===== src/rtl/mux_scan_serializer.sv =====
// mux_scan_serializer
//   Captures a 16-bit parallel word and scans it out one channel per beat by
//   driving a 4-bit channel select to a downstream 16:1 selection stage.
//   out_bit reflects the held word bit at the current select.
//   The bit order is set by the optional build macro MUX_SCAN_MSB_FIRST_EN:
//     undefined : start channel 0, end channel 15, sel increments each beat
//     defined   : start channel 15, end channel 0, sel decrements each beat
//
// Parameters
//   IDLE_GAP  : idle cycles inserted after a word's last beat before the
//               next word can be accepted (0..15)
//
// Ports
//   clk       : clock, all state updates on the rising edge
//   rst       : synchronous active-high reset
//   in_data   : parallel word, one channel per bit
//   in_valid  : in_data is valid
//   in_ready  : a word is accepted this cycle (IDLE and not in reset)
//   sel       : current channel select
//   out_bit   : held word bit indexed by sel
//   out_valid : out_bit is valid (SHIFT state)
//   out_ready : consumer accepts out_bit
//   out_last  : out_bit is the word's final channel
//   busy      : block is not idle
module mux_scan_serializer #(
  parameter int unsigned IDLE_GAP = 0
) (
  input  logic        clk,
  input  logic        rst,
  input  logic [15:0] in_data,
  input  logic        in_valid,
  output logic        in_ready,
  output logic [3:0]  sel,
  output logic        out_bit,
  output logic        out_valid,
  input  logic        out_ready,
  output logic        out_last,
  output logic        busy
);

`ifdef MUX_SCAN_MSB_FIRST_EN
  localparam logic [3:0] START_CH  = 4'd15;
  localparam logic [3:0] END_CH    = 4'd0;
  localparam logic       MSB_FIRST = 1'b1;
`else
  localparam logic [3:0] START_CH  = 4'd0;
  localparam logic [3:0] END_CH    = 4'd15;
  localparam logic       MSB_FIRST = 1'b0;
`endif

  localparam logic [3:0] GAP_LOAD = 4'(IDLE_GAP);

  localparam logic [1:0] ST_IDLE  = 2'd0;
  localparam logic [1:0] ST_SHIFT = 2'd1;
  localparam logic [1:0] ST_GAP   = 2'd2;

  logic [1:0]  state;
  logic [15:0] hold;
  logic [3:0]  gap_cnt;
  logic [3:0]  sel_next;

  assign sel_next  = MSB_FIRST ? (sel - 4'd1) : (sel + 4'd1);

  assign in_ready  = (state == ST_IDLE) && !rst;
  assign out_valid = (state == ST_SHIFT);
  assign out_last  = (state == ST_SHIFT) && (sel == END_CH);
  assign out_bit   = hold[sel];
  assign busy      = (state != ST_IDLE);

  always_ff @(posedge clk) begin
    if (rst) begin
      state   <= ST_IDLE;
      hold    <= '0;
      sel     <= START_CH;
      gap_cnt <= '0;
    end else begin
      case (state)
        ST_IDLE: begin
          if (in_valid) begin
            hold  <= in_data;
            sel   <= START_CH;
            state <= ST_SHIFT;
          end
        end
        ST_SHIFT: begin
          if (out_ready) begin
            if (sel == END_CH) begin
              // sel returns to the start channel here rather than wrapping
              sel <= START_CH;
              if (IDLE_GAP == 0) begin
                state <= ST_IDLE;
              end else begin
                state   <= ST_GAP;
                gap_cnt <= GAP_LOAD;
              end
            end else begin
              sel <= sel_next;
            end
          end
        end
        ST_GAP: begin
          gap_cnt <= gap_cnt - 4'd1;
          if (gap_cnt <= 4'd1) begin
            state <= ST_IDLE;
          end
        end
        default: begin
          state <= ST_IDLE;
        end
      endcase
    end
  end

endmodule


===== config.mk =====
export PLATFORM = asap7
export DESIGN_NAME = mux_scan_serializer
export DESIGN_NICKNAME = d
export VERILOG_FILES = /design/src/rtl/mux_scan_serializer.sv
export SDC_FILE = /design/constraint.sdc
export NUM_CORES = 1
export LEC_CHECK = 0
export BUFFER_PORTS_ARGS = -buffer_cell BUFx2_ASAP7_75t_R
export CAP_MARGIN = 20
export CORE_MARGIN = 1
export CORE_UTILIZATION = 35
export CORNER = BC
export CTS_BUF_LIST = BUFx4_ASAP7_75t_R BUFx8_ASAP7_75t_R
export DETAILED_ROUTE_END_ITERATION = 8
export PLACE_DENSITY_LB_ADDON = 0.15
export SLEW_MARGIN = 20
export SYNTH_ARGS = -nofsm -noshare
export SYNTH_HDL_FRONTEND = slang
export SYNTH_SLANG_ARGS = --single-unit
export TNS_END_PERCENT = 1

===== constraint.sdc =====
# times in ps, capacitances in fF
create_clock -name clk -period 360 [get_ports clk]
set_input_delay 36 -clock clk [delete_from_list [all_inputs] [get_ports clk]]
set_output_delay 36 -clock clk [all_outputs]
set_load 2 [all_outputs]

# Word-level counts from Yosys, hierarchy flattened
# Index checks and enable logic that the tools add are counted.
dict set report word_totals {
  output_inout_bits 9
  ff_bits 26
  word_cells 35
  in_bits 20
}
dict set report op_classes {
  n_addsub 2
  n_eq_ne 7
  magnitude_cmp 2
  muxes 11
  reduce_logical 9
}
# cell count
set ops {}
lappend ops {{$mux W4} 3}
lappend ops {{$mux W2} 4}
lappend ops {{$pmux W4 S2} 1}
lappend ops {{$pmux W2 S3} 1}
lappend ops {{$lt A4 B5 Y1 const B} 1}
lappend ops {{$add A4 B1 Y4 const B} 1}
lappend ops {{$bmux W1 S4} 1}
lappend ops {{$eq A4 B4 Y1 const B} 1}
lappend ops {{$le A4 B1 Y1 const B} 1}
lappend ops {{$ne A2 B1 Y1 const B} 2}
lappend ops {{$ne A2 B2 Y1 const B} 2}
lappend ops {{$reduce_and A4 Y1} 1}
lappend ops {{$reduce_bool A2 Y1} 2}
lappend ops {{$sub A4 B1 Y4 const B} 1}
lappend ops {{$reduce_and A3 Y1} 1}
lappend ops {{$eq A2 B1 Y1 const B} 1}
lappend ops {{$eq A2 B2 Y1 const B} 1}
lappend ops {{$logic_and A1 B1 Y1} 2}
lappend ops {{$logic_not A2 Y1} 1}
lappend ops {{$reduce_and A2 Y1} 1}
lappend ops {{$logic_not A1 Y1} 1}
lappend ops {{$mux W1} 1}

# Depth between registers and ports, before layout
# Gate-level depths: netlist of run 1.
dict set report depth {
  ltp_word 4
  mapped_depth 5
  ltp_nobuf 4
}

# Worst setup path after synthesis of run 1
# Ideal clock, no wire load.
dict set report synth_path {
  path_type {reg2out}
  from {register sel[0]}
  to {output out_bit}
  path_slack_ps 181.9
  stages_incl_launch_ff 6
  arrival_time_ps 142.1
  required_time_ps 324.0
  path_buffers 1
  cell_sequence {DFFHQNx1 BUFx6f NAND2x1 OA211x2 OR4x1 AND4x2}
}
dict set report synth_via {
  elab_chain_cells 2
}
# item line_no
set synth_rtl {}
lappend synth_rtl {{start, declared} 33} ;# output logic [3:0] sel,
lappend synth_rtl {{start signal, assigned} 97} ;# sel <= sel_next;
lappend synth_rtl {{$bmux W1 S4} 67} ;# assign out_bit = hold[sel];
lappend synth_rtl {{$mux W1 (implied by the code)} 67}
lappend synth_rtl {{end, declared} 34} ;# output logic out_bit,
# Every way passes these cells. The select of a mux whose other input is x is not followed.

# Worst setup path in the final report of run 1
# Same ends and word-level chain as after synthesis.

==> qor.yml, run 1 <==
synthesis:
  syn_area_per_cell_um2: 0.128
  netlist.area_leader.share_pct: 39.9
  synth_comb_area_leader: "simple AND/OR/NAND/NOR gates"
  synth-seq-cells: 21
  synth_compound_area_share_pct: 23.7
  yosysSeqAreaShare_pct: 39.9
  syn_area_um2: 15.3
  syn_inst: 120
  yosys.area_share.simple_pct: 24.8
  yosys_warnings: 1
  synth-xor-area-share_pct: 1.14
  synthesis.nets: 140
  async_flop_share_pct: 0
  netlist_top_cells_area: "DFFHQNx1 (40%), OA211x2 (18%), NAND2x1 (14%)"
  yosysMostFrequentCell: "NAND2x1"
  ys_top_cells_by_count: "NAND2x1 (25), OA211x2 (24), DFFHQNx1 (21), INVx1 (13), OR4x1 (5)"
  synth_flop_cell: "DFFHQNx1"
  synthAdderAreaFrac_pct: 0
  synth.distinct_cells: 23
  yosysTopAreaCell: "DFFHQNx1"
run:
  drv_cap: 0
layout:
  final_nets: 164
  drive_gt1_share_pct: 45.5
  n_antenna_cell: 0
  fillerInstances: 231
  syn_to_final_growth_pct: 19.6
  multi_input_area_um2: 7.61
  seqCellArea_um2: 6.12
grt:
  track_usage_pct: 4.92
  grt-ovfl-total: 0
  grt_pass1_vias: 1073
  grt_start_max_net_pins: 35
  grt_pass1_wl_um: 474
sta:
  min_period_over_period_pct: 73.5
  fin_skew_ps: 1.77
  max_slew_margin_pct: 59.0
  final-setup-viol-count: 0
  tightest_slew_ps: 131
  fmaxAchievable_ghz: 3.78
  rsz0062_at_grt: "no"
  finalHoldViolations: 0
  min_period_ps: 265
  drv_slew: 0
  setup_tns_ps: 0
setup_path:
  end_kind: "output pin"
  path_class: "reg -> out"
  cp.arrival_ps: 229
  max_stage_delay_ps: 87
  cp_top_family: "flip-flops"
  cp_slowest_cell: "DFFHQNx1"
  cp.required_ps: 324
  startpoint: "sel[0]"
  worstPathMaxFanout: 23
  critPathBufInv: 1
  crit_path_start_kind: "flop"
  r2r_start: "state[0]"
  cp.depth: 5
  worstPathCellList: "NAND2x1 -> OA211x2 -> OR4x1 -> AND4x2 -> BUFx2"
  reg2reg_depth: 4
place:
  dp_hpwl_um: 206
  port_buffers: 28
  gp_congestion: 0.485
cts:
  cts_tree: "done"
  postCtsSetupBuffers: 0
  clock-sinks: 21
  cts_buffers: 3
  root_buffer: "BUFx4"
  insertion_delay_ps: 39
  clockBufferDepth: 2
  cts_resized: 0
  htreeDepth: 1
  path_clk_slew_ps: 16
  hold_buffers: 0
detailed_routing:
  dr.pass1.iters: 4
  via_per_inst: 5.66
  drc_errors: 0
  wl_um: 278
  routed-via-count: 1082
  drt-initial-drc-count: 14
  routedWlPerCell_um: 1.46
  ant_nets: 0
pwr:
  cellLeakagePower_nw: 10.6
  ir_worst_vdd_mv: 1.95
  p_per_area_mw_per_mm2: 10300
  p_total_w: 0.000189
floorplanning:
  die_w_um: 8.62
  die_area_um2: 74.3
  io_pins: 29
  start_util_pct: 35.9
  num_rows: 24
  die_y_um: 8.62
  core-area_um2: 42.7
status:
  status: "completed"
worst_hold_path:
  hold-path-cell-count: 2
  hold_path.class: "in -> reg"
  min_from: "rst"
report_power, final:
part	switching, W	leakage [nW]	internal [W]	total, W
Combinational	0.0000147	6.91	0.0000199	0.0000347
Clock	0.0000262	0.304	0.0000266	0.0000529
Sequential	0.00000700	3.39	0.0000948	0.000102
Total	0.0000480	10.6	0.000141	0.000189
cell usage in the layout, fill, tap and decap left out:
cell      synthesis  final
DFFHQNx1         21     21
OA211x2          24     24
OR5x1             2      2
NAND2x1          25     25
AOI21x1           2      2
OR4x1             5      5
BUFx4             0      4
XNOR2x1           1      1
OA21x2            3      3
OR3x1             3      3
OAI21x1           1      1
AO21x1            2      2
INVx3             1      1
AND4x2            1      1
NOR2x1            2      2
AND3x1            1      1
NAND2x2           1      1
BUFx2             4     28
AND2x2            1      1
INVx1            13     13
INVx2             2      2
worst reg2reg max path, stage delays in order, from the launching register on:
cell and delay [ps]:
DFFHQNx1 60, NAND2x2 61, OAI21x1 26, AO21x1 23, AOI21x1 9
state kept, by name (all words and copies together) (netlist names):
signal,flops
hold,16
sel,4
state,1
final timing paths:
path	slack [ps]	end
worst max-delay path	95	out_bit
worst min-delay path	6	sel[2]
worst max register to register	173	sel[1]
worst min register to register	51	state[0]
metal layers:
layer | global-route usage, % | up-vias | wire length (µm)
M1 | - | 456 | -
M2 | 11.3 | 568 | 124
M3 | 8.35 | 43 | 119
M4 | 1.85 | 15 | 18
M5 | 2.79 | 0 | 16
M6 | 0 | 0 | 0
M7 | 0 | - | 0
stage by stage:
step / utilization [%] / setup slack [ps] / instances / hold WS [ps] / cell area [µm²]
after floorplan: - / 182 / 120 / 30.7 / 15.3
after global placement: 42.0 / 140 / 187 / 47.8 / 17.9
after detailed placement: 42.0 / 138 / 187 / 47.7 / 17.9
after CTS: 43.0 / 93.6 / 191 / 5.49 / 18.3
after global routing: 43.0 / 83.7 / 191 / 5.52 / 18.3
final: 43.0 / 95.2 / 191 / 6.09 / 18.3
cell type report:
| type | count | share of cell area (%) |
|---|---|---|
| multi-input combinational | 74 | 41.5 |
| sequential | 21 | 33.4 |
| timing repair buffer | 28 | 11.1 |
| tap | 48 | 7.63 |
| inverter | 16 | 4.13 |
| clock buffer | 4 | 2.23 |
cell families after synthesis:
group / count (synthesis)
xor gates and xnor gates: 1
AOI/OAI and AO/OA: 32
buffers and inverters: 25
and+or+nand+nor: 41
DFF: 21
Note: power is estimated with default switching activity, not from simulation.
==> run 2, diff against run 1 <==
clock period = 261 ps   (was 360 ps; I/O delays follow)
==> run 2 against run 1 <==
Worst setup slack worse by 75 ps. Power up 39%. Sequential cell count unchanged. Register-to-register slack worse by 98 ps. Combinational power up 42%. Global-route usage down 0.065 points. Via count up 1.0%. Clock skew up 0.072 ps. Final cell count up 1.0%. Sequential share of layout area down 0.29 points. Largest cell class unchanged. Largest power group unchanged.
==> qor.yml, run 2 (synthesized netlist as in run 1, its figures left out) <==
detailed_routing:
  ant_nets: 0  # unchanged
  routed-via-count: 1093  # was 1,082
  routedWlPerCell_um: 1.42  # was 1.46 µm
  wl_m4_um: 25  # was 18 µm
  wl_um: 275  # was 278 µm
  dr_wl_m3_um: 120  # was 119 µm
  drt-initial-drc-count: 24  # was 14
  wl_m2_um: 115  # was 124 µm
  dr.pass1.iters: 5  # was 4
  via_per_inst: 5.66  # about the same
  drc_errors: 0  # unchanged
layout:
  largest_reg_flops: 16  # unchanged
  reg_top3: "hold x16, sel x4, state x1"  # unchanged
  utilization_pct: 43.3  # was 43.0%
  syn_to_final_growth_pct: 20.6  # was 19.6%
  n_antenna_cell: 0  # unchanged
  fillerInstances: 234  # was 231
  final_common_cell: "BUFx2"  # unchanged
  largest_register: "hold"  # unchanged
  final_nets: 166  # was 164
  drive_gt1_share_pct: 46.2  # was 45.5%
  final_cell_mix: "BUFx2 (29), NAND2x1 (25), OA211x2 (24)"  # was BUFx2 (28), NAND2x1 (25), OA211x2 (24)
grt:
  grt_pass1_vias: 1075  # was 1,073
  grt_start_max_net_pins: 35  # unchanged
  track_usage_pct: 4.85  # was 4.92%
  grt-ovfl-total: 0  # unchanged
  grt_pass1_wl_um: 474  # unchanged
sta:
  fin_skew_ps: 1.84  # was 1.77 ps
  fmaxAchievable_ghz: 4.16
  drv_slew: 0  # unchanged
  tightest_slew_ps: 122  # was 131 ps
  hold_ws_ps: 5.53  # was 6.09 ps
  setup_tns_ps: 0  # unchanged
  rsz0062_at_grt: "no"  # unchanged
  final-setup-viol-count: 0  # unchanged
  worst_slack_ps: 20.7  # was 95.2 ps
  min_period_over_period_pct: 92.1
  max_slew_margin_pct: 61.8  # was 59.0%
  min_period_ps: 240
  finalHoldViolations: 0  # unchanged
status:
  status: "completed"  # unchanged
setup_path:
  worstPathCellList: "NAND2x1 -> OA211x2 -> OR4x1 -> AND4x2 -> BUFx2"  # unchanged
  r2r_start: "state[0]"  # unchanged
  max_stage_delay_ps: 75  # was 87 ps
  worstReg2RegEnd: "sel[1]"  # unchanged
  reg2reg_depth: 4  # unchanged
  cp.arrival_ps: 214  # was 229 ps
  end_kind: "output pin"  # unchanged
  worstPathMaxFanout: 17  # was 23
  crit_path_start_kind: "flop"  # unchanged
  path_class: "reg -> out"  # unchanged
  cp_slowest_cell: "DFFHQNx1"  # unchanged
  cp.required_ps: 235  # was 324 ps
  ff2ff_setup_slack_ps: 76  # was 173 ps
floorplanning:
  start_util_pct: 35.9  # unchanged
  core-area_um2: 42.7  # unchanged
  die_area_um2: 74.3  # unchanged
  die_w_um: 8.62  # unchanged
  io_pins: 29  # unchanged
  die_y_um: 8.62  # unchanged
  num_rows: 24  # unchanged
run:
  drv_cap: 0  # unchanged
place:
  gp_congestion: 0.485  # unchanged
  dp_hpwl_um: 203  # was 206 µm
  port_buffers: 28  # unchanged
  pre_cts_ws_ps: 64.5  # was 138 ps
pwr:
  p_sw_w: 0.0000670  # was 0.0000480 W
  internal-power_w: 0.000195  # was 0.000141 W
  cellLeakagePower_nw: 10.8  # was 10.6 nW
  seq_power_share_pct: 53.2  # was 53.8%
  combPwrFrac_pct: 18.7  # was 18.3%
  p_clk_share_pct: 28.0  # was 27.9%
  switching_share_pct: 25.5  # was 25.3%
  ir_worst_vdd_mv: 2.60  # was 1.95 mV
  p_per_area_mw_per_mm2: 14200  # was 10,300 mW/mm²
  p_total_w: 0.000262  # was 0.000189 W
cts:
  cts_tree: "done"  # unchanged
  insertion_delay_ps: 39  # about the same
  clockBufferDepth: 2  # unchanged
  path_clk_slew_ps: 17  # was 16 ps
  postCtsSetupBuffers: 0  # unchanged
  cts_resized: 0  # unchanged
  root_buffer: "BUFx4"  # unchanged
  htreeDepth: 1  # unchanged
  hold_buffers: 1  # was 0
  clock-sinks: 21  # unchanged
  cts_buffers: 3  # unchanged
worst_hold_path:
  hold_path.class: "in -> reg"  # unchanged
  worstHoldEndpoint: "hold[4]"  # was sel[2]
  hold-path-cell-count: 2  # unchanged
  min_from: "in_data[4]"  # was rst
run 2: power groups by stage:
stage	Combinational [W]	Clock, W	Sequential [W]
finish	0.0000492	0.0000735	0.000140
floorplan	0.0000413	0	0.000141
global placement	0.0000483	0	0.000144
CTS	0.0000494	0.0000753	0.000140
global route	0.0000521	0.0000783	0.000140
detailed placement	0.0000489	0	0.000144
run 2: area by class of cell:
type                            count  area, µm²  share of cell area (%)
Sequential cell                    21       6.12                    33.1
Tap cell                           48       1.40                    7.57
Timing Repair Buffer               30       2.20                    11.9
Clock buffer                        4      0.408                    2.21
Inverter                           16      0.758                    4.10
Multi-Input combinational cell     74       7.61                    41.1
run 2: metal layers:
layer | vias to the layer above | track usage, % | share of wire (%)
M2 | 565 | 11.4 | 42
M7 | - | 0 | 0
M3 | 53 | 8.40 | 44
M4 | 15 | 1.85 | 9.1
M1 | 460 | - | -
M5 | 0 | 2.22 | 5.1
M6 | 0 | 0 | 0
run 2: worst max-delay path by stage:
stage                start      end  cells after the start
CTS                 sel[0]  out_bit                      5
floorplan           sel[0]  out_bit                      5
global placement    sel[0]  out_bit                      5
finish              sel[0]  out_bit                      5
global route        sel[0]  out_bit                      5
detailed placement  sel[0]  out_bit                      5
run 2: worst max-delay path: cells and delay by family (launching register included):
family,cells,cell delay [ps]
DFF,1,75
buffers and inverters,1,16
AOI/OAI and AO/OA,1,22
and+or+nand+nor,3,61
run 2: per-stage QoR:
step / std cells / area, µm²
floorplan: 120 / 15.3
global placement: 188 / 18.0
detailed placement: 188 / 18.0
CTS: 193 / 18.5
global route: 193 / 18.5
finish: 193 / 18.5
==> run 3, diff against run 2 <==
RECOVER_POWER = 25   (was not set)
==> run 3 against run 2 <==
Utilization fell by 0.24 points. Maximum frequency up 0.24%. Worst setup slack gained 0.56 ps. Non-clock buffer count is the same. Global-route usage unchanged. First-iteration DRC count is 13% lower. Power is 0.38% higher. Count of clock-buffer cells in the layout is the same. Worst hold slack lost 1.1 ps. Die area unchanged. Critical path type unchanged.
==> qor.yml, run 3 (synthesized netlist as in run 1, its figures left out) <==
floorplanning:
  core-area_um2: 42.7  # unchanged
  io_pins: 29  # unchanged
  die_y_um: 8.62  # unchanged
  die_w_um: 8.62  # unchanged
  die_area_um2: 74.3  # unchanged
  num_rows: 24  # unchanged
  start_util_pct: 35.9  # unchanged
setup_path:
  r2r_start: "state[0]"  # unchanged
  end_kind: "output pin"  # unchanged
  cp.required_ps: 235  # about the same
  cp.arrival_ps: 214  # about the same
  path_class: "reg -> out"  # unchanged
  reg2reg_depth: 4  # unchanged
  max_stage_delay_ps: 75  # about the same
  ff2ff_setup_slack_ps: 33  # was 76 ps
  worstReg2RegEnd: "sel[0]"  # was sel[1]
  crit_path_start_kind: "flop"  # unchanged
  worstPathMaxFanout: 17  # unchanged
  cp_slowest_cell: "DFFHQNx1"  # unchanged
  worstPathCellList: "NAND2x1 -> OA211x2 -> OR4x1 -> AND4x2 -> BUFx2"  # unchanged
layout:
  reg_top3: "hold x16, sel x4, state x1"  # unchanged
  largest_reg_flops: 16  # unchanged
  final_cells: 193  # unchanged
  n_antenna_cell: 0  # unchanged
  utilization_pct: 43.1  # was 43.3%
  final_common_cell: "BUFx2"  # unchanged
  fin_area_um2: 18.4  # was 18.5 µm²
  final_cell_mix: "BUFx2 (29), NAND2x1 (26), OA211x2 (24)"  # was BUFx2 (29), NAND2x1 (25), OA211x2 (24)
  drive_gt1_share_pct: 44.1  # was 46.2%
  syn_to_final_growth_pct: 20.0  # was 20.6%
  final_nets: 166  # unchanged
  largest_register: "hold"  # unchanged
pwr:
  ir_worst_vdd_mv: 2.61  # was 2.60 mV
  p_total_w: 0.000263  # was 0.000262 W
  p_per_area_mw_per_mm2: 14300  # was 14,200 mW/mm²
  cellLeakagePower_nw: 10.7  # was 10.8 nW
grt:
  grt-ovfl-total: 0  # unchanged
  grt_pass1_vias: 1075  # unchanged
  grt_start_max_net_pins: 35  # unchanged
  track_usage_pct: 4.85  # unchanged
  grt_pass1_wl_um: 474  # unchanged
cts:
  insertion_delay_ps: 39  # about the same
  cts_resized: 0  # unchanged
  root_buffer: "BUFx4"  # unchanged
  path_clk_slew_ps: 18  # was 17 ps
  clock-sinks: 21  # unchanged
  cts_tree: "done"  # unchanged
  htreeDepth: 1  # unchanged
  clockBufferDepth: 2  # unchanged
  cts_buffers: 3  # unchanged
place:
  placed_cell_area_um2: 18.0  # unchanged
  dp_hpwl_um: 203  # unchanged
  gp_congestion: 0.485  # unchanged
  port_buffers: 28  # unchanged
  dp.cells: 188  # unchanged
detailed_routing:
  ant_nets: 0  # unchanged
  wl_m2_um: 120  # was 115 µm
  routedWlPerCell_um: 1.43  # was 1.42 µm
  routed.top_layer: "M5"  # unchanged
  drc_errors: 0  # unchanged
  drt-initial-drc-count: 21  # was 24
  via_per_inst: 5.75  # was 5.66
  wl_um: 276  # was 275 µm
  wl_m4_um: 22  # was 25 µm
  dr_wl_m3_um: 119  # was 120 µm
  dr.pass1.iters: 2  # was 5
  routed-via-count: 1109  # was 1,093
sta:
  min_period_ps: 240  # about the same
  rsz0062_at_grt: "no"  # unchanged
  tightest_slew_ps: 219  # was 122 ps
  final-setup-viol-count: 0  # unchanged
  max_slew_margin_pct: 31.6  # was 61.8%
  finalHoldViolations: 0  # unchanged
  fmaxAchievable_ghz: 4.17  # was 4.16 GHz
  drv_slew: 0  # unchanged
  fin_skew_ps: 2.17  # was 1.84 ps
  setup_tns_ps: 0  # unchanged
  min_period_over_period_pct: 91.9  # was 92.1%
worst_hold_path:
  worstHoldEndpoint: "hold[12]"  # was hold[4]
  hold-path-cell-count: 2  # unchanged
  hold_path.class: "in -> reg"  # unchanged
  min_from: "in_data[12]"  # was in_data[4]
status:
  status: "completed"  # unchanged
run:
  drv_cap: 0  # unchanged
run 3: stage by stage:
stage	hold WS, ps	setup WS, ps
after floorplan	20.8	92.8
after global placement	38.2	67.5
after detailed placement	38.0	64.5
after CTS	5.39	20.4
after global routing	4.44	13.4
final	4.45	21.2
run 3: layout make-up:
type                            count  area (µm²)
Multi-Input combinational cell     74        7.55
Timing Repair Buffer               30        2.20
Inverter                           16       0.714
Tap cell                           48        1.40
Sequential cell                    21        6.12
Fill cell                         234        24.3
Clock buffer                        4       0.408
run 3: what timing repair did:
action                                 CTS  global route
endpoints found under the hold margin    3             0
setup buffers                            0             0
hold buffers                             1             0
run 3: power breakdown:
part | leakage [nW] | internal (W) | switching, W
sequential | 3.39 | 0.000131 | 0.00000874
combinational | 6.96 | 0.0000290 | 0.0000211
clock | 0.304 | 0.0000367 | 0.0000372
total | 10.7 | 0.000196 | 0.0000670
run 3: metal layers:
metal	global-route usage [%]	up-vias
M2	11.4	585
M4	1.85	14
M5	2.22	0
M7	0	-
M1	-	460
M6	0	0
M3	8.40	50
run 3: how the worst max path moves through the flow:
stage	startpoint	end	slack, ps	depth (start not counted)
floorplan	sel[0]	out_bit	93	5
global placement	sel[0]	out_bit	67	5
detailed placement	sel[0]	out_bit	64	5
CTS	sel[0]	out_bit	20	5
global route	sel[0]	out_bit	13	5
finish	sel[0]	out_bit	21	5
run 3: critical path, delay by kind of cell (launching register included):
kind / cells / cell delay, ps
compound gates: 1 / 22
buf+inv: 1 / 15
flops: 1 / 75
simple gates: 3 / 61
